File: config.mk
export PLATFORM = ihp-sg13g2
export DESIGN_NAME = i2s_tx
export DESIGN_NICKNAME = d
export VERILOG_FILES = /design/src/rtl/i2s_tx.sv
export SDC_FILE = /design/constraint.sdc
export NUM_CORES = 1
export LEC_CHECK = 0
export BUFFER_PORTS_ARGS = -buffer_cell sg13g2_buf_2
export CORE_MARGIN = 22
export CORE_UTILIZATION = 59
export DETAILED_ROUTE_END_ITERATION = 8
export GPL_ROUTABILITY_DRIVEN = 0
export PLACE_DENSITY = 0.88
export SLEW_MARGIN = 5
export SYNTH_ARGS = -nofsm -noshare
export SYNTH_HDL_FRONTEND = slang
export SYNTH_SLANG_ARGS = --single-unit
export TNS_END_PERCENT = 100
File: constraint.sdc
create_clock -name sys_clk -period 3.1 [get_ports sys_clk]
set_input_delay 0.62 -clock sys_clk [delete_from_list [all_inputs] [get_ports sys_clk]]
set_output_delay 0.62 -clock sys_clk [all_outputs]
set_load 0.03 [all_outputs]
File: src/rtl/i2s_tx.sv
// i2s_tx: serial audio output stage.
// Latches a left/right sample pair once per frame and shifts it out as
// standard I2S (MSB first, one BCLK after the LRCLK edge, left slot while
// LRCLK is low). BCLK and LRCLK are derived from sys_clk by an integer divider.
//
// Ports:
//   sys_clk    - system clock, all logic on its rising edge
//   reset      - synchronous active-high reset (priority over enable)
//   enable     - run when high, idle state when low
//   left_in    - left sample, passed through unchanged
//   right_in   - right sample, passed through unchanged
//   sample_req - one-cycle pulse in the cycle the pair is latched
//   bclk       - bit clock (registered)
//   lrclk      - word select (registered), 0 = left, 1 = right
//   sdata      - serial data (registered), changes only on BCLK falls
module i2s_tx #(
  parameter int CLK_DIV   = 8,
  parameter int SLOT_BITS = 32,
  parameter int SAMPLE_W  = 24
) (
  input  logic                sys_clk,
  input  logic                reset,
  input  logic                enable,
  input  logic [SAMPLE_W-1:0] left_in,
  input  logic [SAMPLE_W-1:0] right_in,
  output logic                sample_req,
  output logic                bclk,
  output logic                lrclk,
  output logic                sdata
);

  localparam int DIV_W = (CLK_DIV > 1) ? $clog2(CLK_DIV) : 1;
  localparam int BIT_W = $clog2(2 * SLOT_BITS);

  localparam logic [DIV_W-1:0] DIV_LAST = DIV_W'(CLK_DIV - 1);
  localparam logic [BIT_W-1:0] BIT_LAST = BIT_W'(2 * SLOT_BITS - 1);
  localparam logic [BIT_W-1:0] SLOT_N   = BIT_W'(SLOT_BITS);

  logic [DIV_W-1:0]    div_cnt_q, div_cnt_d;
  logic [BIT_W-1:0]    bit_cnt_q, bit_cnt_d;
  logic                bclk_q, bclk_d;
  logic                lrclk_q, lrclk_d;
  logic                sdata_q, sdata_d;
  logic                req_q, req_d;
  logic [SAMPLE_W-1:0] left_q, left_d;
  logic [SAMPLE_W-1:0] right_q, right_d;

  logic [BIT_W-1:0]    bit_nxt_s;
  logic                right_slot_s;
  logic [BIT_W-1:0]    slot_s;
  logic [SAMPLE_W-1:0] word_s;
  logic                ser_bit_s;

  // Bit position that the next fall event moves to, and its slot offset.
  assign bit_nxt_s    = (bit_cnt_q == BIT_LAST) ? BIT_W'(0) : bit_cnt_q + BIT_W'(1);
  assign right_slot_s = (bit_nxt_s >= SLOT_N);
  assign slot_s       = right_slot_s ? (bit_nxt_s - SLOT_N) : bit_nxt_s;
  // At b==0 the left hold register is stale, but s==0 is padding anyway.
  assign word_s       = right_slot_s ? right_q : left_q;

  // Serial bit for slot offset s: sample bit [SAMPLE_W-s] for 1..SAMPLE_W, else pad 0.
  always_comb begin
    ser_bit_s = 1'b0;
    for (int i = 1; i <= SAMPLE_W; i++) begin
      if (slot_s == BIT_W'(i)) begin
        ser_bit_s = word_s[SAMPLE_W - i];
      end else begin
        ser_bit_s = ser_bit_s;
      end
    end
  end

  // Next-state: divider, bit counter, framing and sample latch.
  always_comb begin
    div_cnt_d = div_cnt_q;
    bit_cnt_d = bit_cnt_q;
    bclk_d    = bclk_q;
    lrclk_d   = lrclk_q;
    sdata_d   = sdata_q;
    req_d     = 1'b0;
    left_d    = left_q;
    right_d   = right_q;

    if (reset || !enable) begin
      div_cnt_d = DIV_W'(0);
      bit_cnt_d = BIT_LAST;
      bclk_d    = 1'b0;
      lrclk_d   = 1'b0;
      sdata_d   = 1'b0;
      left_d    = SAMPLE_W'(0);
      right_d   = SAMPLE_W'(0);
    end else if (div_cnt_q == DIV_LAST) begin
      div_cnt_d = DIV_W'(0);
      bclk_d    = ~bclk_q;
      if (bclk_q) begin
        // Fall event: advance one bit and drive the next data bit.
        bit_cnt_d = bit_nxt_s;
        lrclk_d   = right_slot_s;
        sdata_d   = ser_bit_s;
        if (bit_nxt_s == BIT_W'(0)) begin
          left_d  = left_in;
          right_d = right_in;
          req_d   = 1'b1;
        end else begin
          req_d   = 1'b0;
        end
      end else begin
        bit_cnt_d = bit_cnt_q;
      end
    end else begin
      div_cnt_d = div_cnt_q + DIV_W'(1);
    end
  end

  // State registers with synchronous reset.
  always_ff @(posedge sys_clk) begin
    if (reset) begin
      div_cnt_q <= DIV_W'(0);
      bit_cnt_q <= BIT_LAST;
      bclk_q    <= 1'b0;
      lrclk_q   <= 1'b0;
      sdata_q   <= 1'b0;
      req_q     <= 1'b0;
      left_q    <= SAMPLE_W'(0);
      right_q   <= SAMPLE_W'(0);
    end else begin
      div_cnt_q <= div_cnt_d;
      bit_cnt_q <= bit_cnt_d;
      bclk_q    <= bclk_d;
      lrclk_q   <= lrclk_d;
      sdata_q   <= sdata_d;
      req_q     <= req_d;
      left_q    <= left_d;
      right_q   <= right_d;
    end
  end

  assign sample_req = req_q;
  assign bclk       = bclk_q;
  assign lrclk      = lrclk_q;
  assign sdata      = sdata_q;

endmodule

==> results.py, run 1 <==
metrics = {
    "outcome": {
        "status": "finished with violations",
        "violations": "max-fanout violations",
    },
    "pwr": {
        "powerDensity_nw_per_um2": 240.6,
        "ir_worst_vdd_mv": 3.156,
        "p_leak_nw": 208.0,
        "total_power_w": 0.001709,
    },
    "die": {
        "die_h_um": 144.8,
        "ioPinCount": 55,
        "core_area_um2": 9859,
        "start_util_pct": 60.80,
        "taps": 0,
        "dieArea_um2": 20970,
        "fp.dieW_um": 144.8,
        "row_count": 26,
    },
    "finish": {
        "fin_nets": 544,
        "diodes": 0,
        "final_layout_size_suffix_gt1_share_pct": 19.03,
        "fin_util_pct": 72.03,
        "instances_no_fill": 494,
        "syn_to_final_growth_pct": 18.46,
    },
    "synth": {
        "synth_seq_area_share_pct": 49.85,
        "netlist_area_um2": 5995,
        "synth_ff_type": "dfrbpq_1",
        "ys_seq_elements": 61,
        "yosys-top-cells-area": "dfrbpq_1 (50%), nand2_1 (12%), a21oi_1 (6.8%), mux2_1 (3.6%), buf_8 (3.5%)",
        "yosysTopAreaCell": "dfrbpq_1",
        "syn_avg_cell_area_um2": 16.84,
        "netlist.area_leader.share_pct": 49.85,
        "syn_inst": 356,
        "ys_warn_count": 1,
        "yosysUniqueCellTypes": 36,
    },
    "clocking": {
        "clk_latency_ps": 340,
        "htreeDepth": 4,
        "cts_setup_buffers": 0,
        "hold_buffers": 0,
        "clk_path_buf_depth": 2,
        "cts.clk_slew.worst_paths_ps": 30,
        "numCtsBuffers": 17,
        "cts-resized-gates": 0,
        "root_buffer": "buf_4",
        "clock_sinks": 61,
        "cts_tree": "done",
    },
    "sta": {
        "slew-limit-headroom_pct": 86.19,
        "grt_setup_unrepaired": "false",
        "setup_viol": 0,
        "drv_fanout": 1,
        "max_freq_ghz": 0.5261,
        "period_minus_slack_ps": 1901,
        "final-hold-violation-count": 0,
        "tns_ps": 0,
        "worst_pin_slew_ps": 346.2,
        "slew_violations": 0,
        "clock_skew_ps": 4.534,
        "finalCritPeriodShare_pct": 61.31,
    },
    "grt": {
        "grt_pass1_wl_mm": 18.42,
        "antenna_found_initial": 0,
        "grt_max_degree": 17,
        "grt_pass1_vias": 2888,
        "gr-total-overflow": 0,
        "grtUsageTotal_pct": 7.846,
    },
    "flow_run": {
        "cap_viol_max_count": 0,
    },
    "min_path": {
        "hold_class": "reg -> reg",
    },
    "critical_path": {
        "crit_fanout": 8,
        "worstPathRequired_ps": 3310,
        "cp_data_arrival_time_ps": 2120,
        "startpoint_type": "register",
        "r2r_setup_slack_ps": 1200,
        "critPathCaptureType": "register",
        "critical_path_class": "reg -> reg",
    },
    "routing": {
        "routed_wl_mm": 11.70,
        "route.detailed.drc": 0,
        "avgViaCountPerCell": 5.636,
        "postRouteAntennaNets": 0,
        "wl_per_cell_um": 23.68,
        "num_vias": 2784,
        "drt_pre_antenna_iters": 4,
        "drt_iter0_drc": 242,
    },
    "place": {
        "portBuffers": 54,
        "hpwl_mm": 9.029,
        "post-place-cells": 474,
    },
}
-- report_power, final --
part	switching [W]	internal, W
combinational	0.0000232	0.0000181
sequential	0.000000813	0.00105
clock	0.000221	0.000391
-- worst paths after layout --
check             cells past startpoint                       end                      start
setup / recovery                      9  right_q[19]$_SDFFE_PP0P_  bit_cnt_q[1]$_SDFFE_PP1P_
hold / removal                        2   right_q[7]$_SDFFE_PP0P_    right_q[7]$_SDFFE_PP0P_
setup reg to reg                      9  right_q[19]$_SDFFE_PP0P_  bit_cnt_q[1]$_SDFFE_PP1P_
hold reg to reg                       2   right_q[7]$_SDFFE_PP0P_    right_q[7]$_SDFFE_PP0P_
-- layer usage --
layer,routed length [um],part of all wire [%],GRT usage [%]
Metal3,4626,40,10.72
Metal5,9,0.077,0
Metal2,6318,54,21.96
Metal4,746,6.4,0.1533
-- cell usage after synthesis, drive strengths merged, types with 2 or more instances --
cell / number
nand2: 106
dfrbpq: 61
a21oi: 55
buf: 27
mux2: 12
nor2: 12
nand3: 11
nor2b: 11
o21ai: 10
nand2b: 8
nand3b: 7
a22oi: 6
xnor2: 5
and3: 4
and2: 3
inv: 3
nand4: 3
or2: 2
xor2: 2
-- cell type report --
type / instances / area [um2]
Clock buffer: 17 / 391.9
Sequential cell: 61 / 2988
Clock inverter: 3 / 16.33
Timing Repair Buffer: 85 / 714.9
Fill cell: 468 / 2758
Tie cell: 61 / 442.7
Inverter: 3 / 16.33
Multi-Input combinational cell: 264 / 2531
-- sequential cells by signal, summed over array words and instances (netlist names) --
signal      count
bit_cnt_q       6
lrclk           1
sdata           1
left_q         24
bclk            1
div_cnt_q       3
right_q        24
sample_req      1
-- critical path: stages, from the launching register on --
cell	delay, ps
dfrbpq_1	260
and2_2	170
nand3_1	140
nor2_2	150
nand3_1	320
buf_1	230
buf_1	170
buf_1	170
nand2_1	90
a21oi_1	70
-- kinds of logic (layout without fill, tap and decap cells) --
logic type / Yosys count / count (layout) / share of synthesized area [%]
mux: 13 / 13 / 4.268
simple gates: 171 / 171 / 23.97
xor+xnor: 7 / 7 / 1.695
other cells: 1 / 61 / 0.1211
flops: 61 / 61 / 49.85
compound gates: 73 / 73 / 12.28
buf+inv: 30 / 108 / 7.809
-- per-stage QoR --
step,cell area (um2),hold slack [ps],setup WS (ps)
4_1_cts,7102,300.0,1239
3_5_place_dp,6693,289.7,1269
3_3_place_gp,6693,281.1,1407
6_report,7102,300.4,1199
2_1_floorplan,6430,270.4,1851
5_1_grt,7102,312.9,1094
-- cell usage in the layout (no fill, tap or decap), drive strengths merged --
cell type and instances:
nand3b 7, a21oi 55, nand2 106, buf 102, xor2 2, nand4 3
a21o 1, or3 1, nor3 1, a22oi 6, or4 1, dfrbpq 61
nand3 11, tiehi 61, and2 3, nor2 12, mux4 1, inv 6
or2 2, nand2b 8, o21ai 10, nor4 1, xnor2 5, mux2 12
a221oi 1, nor2b 11, and3 4
Power figures use the tool's default switching activity.
==> run 2: changes to the inputs <==
--- a/config.mk
+++ b/config.mk
@@ -7,10 +7,10 @@
 export LEC_CHECK = 0
 export BUFFER_PORTS_ARGS = -buffer_cell sg13g2_buf_2
 export CORE_MARGIN = 22
-export CORE_UTILIZATION = 59
+export CORE_UTILIZATION = 52
 export DETAILED_ROUTE_END_ITERATION = 8
 export GPL_ROUTABILITY_DRIVEN = 0
-export PLACE_DENSITY = 0.88
+export PLACE_DENSITY = 0.82
 export SLEW_MARGIN = 5
 export SYNTH_ARGS = -nofsm -noshare
 export SYNTH_HDL_FRONTEND = slang
==> constraint.sdc (replaced) <==
create_clock -name sys_clk -period 1.7 [get_ports sys_clk]
set_input_delay 0.34 -clock sys_clk [delete_from_list [all_inputs] [get_ports sys_clk]]
set_output_delay 0.34 -clock sys_clk [all_outputs]
set_load 0.03 [all_outputs]
==> run 2 against run 1 <==
Net effect: the run still ends with max-fanout violations unresolved; maximum frequency rose by 29%; highest routed layer is now Metal4; wire length down 2.8%; critical path depth decreased by 1; non-clock buffer count is 9 higher; setup slack got worse by 970 ps; sequential share of layout area decreased by 0.56 points; global-route usage shrank 0.81 points; critical path type unchanged; clock skew increased by 2.2 ps.
==> results.py, run 2 (synthesized netlist as in run 1, its figures left out) <==
metrics = {
    "outcome": {
        "status": "finished with violations",
        "violations": "max-fanout violations",
    },
    "die": {
        "row_count": 28,
        "dieArea_um2": 22910,
        "fp.dieW_um": 151.4,
        "die_h_um": 151.4,
        "core_area_um2": 11330,
        "ioPinCount": 55,
        "start_util_pct": 52.91,
        "taps": 0,
    },
    "sta": {
        "drv_fanout": 1,
        "clock_skew_ps": 6.781,
        "period_minus_slack_ps": 1476,
        "grt_setup_unrepaired": "false",
        "finalCritPeriodShare_pct": 86.81,
        "final-hold-violation-count": 0,
        "slew_violations": 0,
        "slew-limit-headroom_pct": 90.32,
        "tns_ps": 0,
        "setup_viol": 0,
        "max_freq_ghz": 0.6776,
        "worst_pin_slew_ps": 242.8,
    },
    "clocking": {
        "cts.clk_slew.worst_paths_ps": 30,
        "hold_buffers": 0,
        "cts_tree": "done",
        "clk_path_buf_depth": 2,
        "clock_sinks": 61,
        "clk_latency_ps": 330,
        "cts-resized-gates": 0,
        "root_buffer": "buf_4",
        "cts_setup_buffers": 0,
        "numCtsBuffers": 17,
        "htreeDepth": 4,
    },
    "routing": {
        "route.detailed.drc": 0,
        "drt_pre_antenna_iters": 4,
        "drt-metal2-wl_mm": 6.341,
        "drt_iter0_drc": 129,
        "routed_wl_mm": 11.38,
        "dr_wl_metal3_mm": 4.611,
        "num_vias": 2735,
        "wl_per_cell_um": 22.62,
        "postRouteAntennaNets": 0,
        "wl_metal4_um": 424,
        "avgViaCountPerCell": 5.437,
    },
    "finish": {
        "final_layout_size_suffix_gt1_share_pct": 19.88,
        "diodes": 0,
        "reg.largest.list": "left_q (24), right_q (24), bit_cnt_q (6)",
        "syn_to_final_growth_pct": 20.07,
        "layout_commonest_cell": "nand2_1",
        "instances_no_fill": 503,
        "final_cell_mix": "nand2_1 (96), dfrbpq_1 (61), tiehi (61), buf_2 (58), a21oi_1 (45)",
        "nFillCells": 596,
        "fin_nets": 553,
    },
    "critical_path": {
        "critical_path_class": "reg -> reg",
        "timing.rr.start": "div_cnt_q[0]$_SDFF_PP0_",
        "path_delay_family": "simple AND/OR/NAND/NOR gates",
        "worstPathRequired_ps": 1900,
        "r2r_setup_slack_ps": 220,
        "path_buf_inv": 2,
        "cp-startpoint": "div_cnt_q[0]$_SDFF_PP0_",
        "startpoint_type": "register",
        "crit_chain": "nand3_1 > or2_2 > nor2_2 > and3_1 > buf_2 > buf_1 > nand2_1 > a21oi_1",
        "cp_data_arrival_time_ps": 1680,
        "critPathCaptureType": "register",
        "slowest_stage": "dfrbpq_1",
        "crit_fanout": 8,
        "cpPeakStageDelay_ps": 210,
    },
    "grt": {
        "grt_max_degree": 17,
        "gr-total-overflow": 0,
        "grt_pass1_vias": 2833,
        "antenna_found_initial": 0,
        "grt_pass1_wl_mm": 18.24,
        "grtUsageTotal_pct": 7.040,
    },
    "pwr": {
        "p_leak_nw": 290.9,
        "powerDensity_nw_per_um2": 432.6,
        "ir_worst_vdd_mv": 8.103,
    },
    "min_path": {
        "hp-start": "right_in[17]",
        "hold_class": "in -> reg",
    },
    "place": {
        "post-place-cells": 483,
        "portBuffers": 54,
        "hpwl_mm": 9.235,
    },
    "flow_run": {
        "cap_viol_max_count": 0,
    },
}
==> run 2: worst reg2reg max path: stages, from the launching register on <==
cell and delay, ps:
dfrbpq_1 210, nand3_1 140, or2_2 200, nor2_2 120, and3_1 210, buf_2 130, buf_1 160, nand2_1 100
a21oi_1 70
==> run 2: path summary, 6_finish.rpt <==
check | end | cells after the start
worst max-delay path | left_q[12]$_SDFFE_PP0P_ | 8
worst min-delay path | right_q[17]$_SDFFE_PP0P_ | 3
worst max register to register | left_q[12]$_SDFFE_PP0P_ | 8
worst min register to register | div_cnt_q[0]$_SDFF_PP0_ | 1
==> run 2: power by group <==
group | internal [W] | total [W] | switching [W]
clock network | 0.000713 | 0.00111 | 0.000399
logic | 0.0000343 | 0.0000778 | 0.0000435
registers | 0.00192 | 0.00192 | 0.00000123
==> run 2: per-layer routing <==
metal	up-vias	track usage (%)	share of wire, %
Metal1	1471	-	-
Metal2	1190	18.91	56
Metal3	74	10.14	41
Metal4	0	0.2376	3.7
Metal5	-	0	0
==> run 2: area by class of cell <==
type | instances | area (um2) | share of cell area [%]
clock buffer | 17 | 391.9 | 5.445
multi-input combinational | 264 | 2531 | 35.17
tie | 61 | 442.7 | 6.151
sequential | 61 | 2988 | 41.52
clock inverter | 3 | 16.33 | 0.2269
timing repair buffer | 94 | 811.0 | 11.27
inverter | 3 | 16.33 | 0.2269
==> run 2: metrics by stage <==
step	total power (W)	setup slack, ps	hold WS [ps]	cell area (um2)	utilization, %
after floorplan	0.001976	502.3	270.4	6430	-
after global placement	0.002017	288.0	281.9	6789	59.93
after detailed placement	0.002018	226.9	293.0	6789	59.93
after CTS	0.003134	213.3	161.8	7198	63.53
after global routing	0.003211	82.13	145.3	7198	63.53
final	0.003114	224.3	176.5	7198	63.53
==> run 3: changes to the inputs <==
--- a/config.mk
+++ b/config.mk
@@ -11,6 +11,7 @@
 export DETAILED_ROUTE_END_ITERATION = 8
 export GPL_ROUTABILITY_DRIVEN = 0
 export PLACE_DENSITY = 0.82
+export RECOVER_POWER = 100
 export SLEW_MARGIN = 5
 export SYNTH_ARGS = -nofsm -noshare
 export SYNTH_HDL_FRONTEND = slang
==> run 3 against run 2 <==
Net effect: the run still ends with max-fanout violations unresolved; cell count unchanged; combinational power down 0.9%; largest cell class unchanged; via count up 0.48%; setup slack worse by 44 ps; highest routed layer unchanged.
==> results.py, run 3 (synthesized netlist as in run 1, its figures left out) <==
metrics = {
    "critical_path": {
        "critical_path_class": "reg -> reg",
        "crit_chain": "nand3_1 > or2_2 > nor2_2 > and3_1 > buf_1 > buf_1 > nand2_1 > a21oi_1",
        "cp_common_cell": "buf_1",
        "worstPathRequired_ps": 1910,
        "crit_fanout": 8,
        "startpoint_type": "register",
        "path_delay_family": "simple AND/OR/NAND/NOR gates",
        "critPathCaptureType": "register",
        "slowest_stage": "dfrbpq_1",
        "cpPeakStageDelay_ps": 210,
        "path_buf_inv": 2,
        "cp_data_arrival_time_ps": 1730,
    },
    "grt": {
        "grt_max_degree": 17,
        "grtUsageTotal_pct": 7.040,
        "grt_pass1_wl_mm": 18.24,
        "grt_pass1_vias": 2833,
        "antenna_found_initial": 0,
        "gr-total-overflow": 0,
    },
    "die": {
        "dieArea_um2": 22910,
        "ioPinCount": 55,
        "core_area_um2": 11330,
        "start_util_pct": 52.91,
        "fp.dieW_um": 151.4,
        "die_h_um": 151.4,
        "row_count": 28,
        "taps": 0,
    },
    "finish": {
        "fin_nets": 553,
        "syn_to_final_growth_pct": 19.73,
        "diodes": 0,
        "layout_commonest_cell": "nand2_1",
        "final_layout_size_suffix_gt1_share_pct": 18.09,
        "final_cell_mix": "nand2_1 (96), dfrbpq_1 (61), tiehi (61), buf_2 (50), a21oi_1 (46)",
        "design_area_um2": 7178,
        "nFillCells": 598,
        "fin_util_pct": 63.36,
        "reg.largest.list": "left_q (24), right_q (24), bit_cnt_q (6)",
    },
    "routing": {
        "drt-metal2-wl_mm": 6.316,
        "drt_pre_antenna_iters": 4,
        "routed_wl_mm": 11.37,
        "dr_wl_metal3_mm": 4.618,
        "num_vias": 2748,
        "wl_per_cell_um": 22.60,
        "wl_metal4_um": 434,
        "drt_iter0_drc": 126,
        "route.detailed.drc": 0,
        "postRouteAntennaNets": 0,
        "routed.top_layer": "Metal4",
        "avgViaCountPerCell": 5.463,
    },
    "pwr": {
        "clock_power_share_pct": 35.7,
        "p_leak_nw": 291.3,
        "powerDensity_nw_per_um2": 433.5,
        "ir_worst_vdd_mv": 13.46,
        "power_switching_w": 0.0004412,
        "p_sw_share_pct": 14.18,
        "seqPwrFrac_pct": 61.9,
        "p_int_w": 0.002670,
        "combPwrFrac_pct": 2.5,
    },
    "sta": {
        "finalWorstSetupSlack_ps": 179.8,
        "worst_pin_slew_ps": 232.9,
        "max_freq_ghz": 0.6578,
        "grt_setup_unrepaired": "false",
        "drv_fanout": 1,
        "period_minus_slack_ps": 1520,
        "finalCritPeriodShare_pct": 89.42,
        "clock_skew_ps": 14.66,
        "setup_viol": 0,
        "final-hold-violation-count": 0,
        "slew-limit-headroom_pct": 90.71,
        "tns_ps": 0,
        "slew_violations": 0,
    },
    "clocking": {
        "hold_buffers": 0,
        "clk_path_buf_depth": 2,
        "clock_sinks": 61,
        "clk_latency_ps": 340,
        "htreeDepth": 4,
        "numCtsBuffers": 17,
        "cts.clk_slew.worst_paths_ps": 30,
        "cts_tree": "done",
        "cts-resized-gates": 0,
        "root_buffer": "buf_4",
        "cts_setup_buffers": 0,
    },
    "flow_run": {
        "cap_viol_max_count": 0,
    },
    "place": {
        "pre_cts_ws_ps": 226.9,
        "postPlaceCellArea_um2": 6789,
        "hpwl_mm": 9.235,
        "portBuffers": 54,
    },
    "outcome": {
        "violations": "max-fanout violations",
        "status": "finished with violations",
    },
    "min_path": {
        "hold_class": "in -> reg",
    },
}
## run 3: cell types whose count changed in the layout (fill, tap and decap cells not counted)
| cell | change |
|---|---|
| buf_1 | +8 |
| a21oi_1 | +1 |
| a21oi_2 | -1 |
| buf_2 | -8 |
## run 3: path summary, 6_finish.rpt
kind,from,end,slack [ps],cells past startpoint
setup / recovery,div_cnt_q[0]$_SDFF_PP0_,left_q[12]$_SDFFE_PP0P_,180,8
hold / removal,right_in[17],right_q[17]$_SDFFE_PP0P_,180,3
setup reg to reg,div_cnt_q[0]$_SDFF_PP0_,left_q[12]$_SDFFE_PP0P_,180,8
hold reg to reg,left_q[3]$_SDFFE_PP0P_,left_q[3]$_SDFFE_PP0P_,300,2
## run 3: final cells by class
type	instances	area [um2]	share of cell area (%)
Tie cell	61	442.7	6.168
Inverter	3	16.33	0.2275
Clock buffer	17	391.9	5.460
Sequential cell	61	2988	41.63
Multi-Input combinational cell	264	2526	35.19
Timing Repair Buffer	94	796.5	11.10
Clock inverter	3	16.33	0.2275
## run 3: through the flow
stage / std cells / hold WS, ps / power, W
after detailed placement: 483 / 293.0 / 0.002018
final: 503 / 175.1 / 0.003111
after floorplan: 416 / 270.4 / 0.001976
after global routing: 503 / 145.3 / 0.003211
after global placement: 483 / 281.9 / 0.002017
after CTS: 503 / 161.8 / 0.003134
## run 3: layer usage
layer	vias to the layer above	track usage, %
Metal2	1193	18.91
Metal3	80	10.14
Metal4	0	0.2376
Metal5	-	0
Metal1	1475	-
## run 3: power by group through the flow
stage          clock network (W)   logic, W  registers (W)
3_5_place_dp                   0  0.0000746        0.00194
4_1_cts                  0.00113  0.0000752        0.00192
2_1_floorplan                  0  0.0000335        0.00194
6_report                 0.00111  0.0000771        0.00192
5_1_grt                  0.00120  0.0000859        0.00192
3_3_place_gp                   0  0.0000736        0.00194
## run 3: worst min-delay path: cells and delay by family
| kind | cells | cell delay [ps] |
|---|---|---|
| AO/OA/AOI/OAI | 1 | 50 |
| AND/OR/NAND/NOR | 1 | 30 |
| buffers and inverters | 1 | 60 |
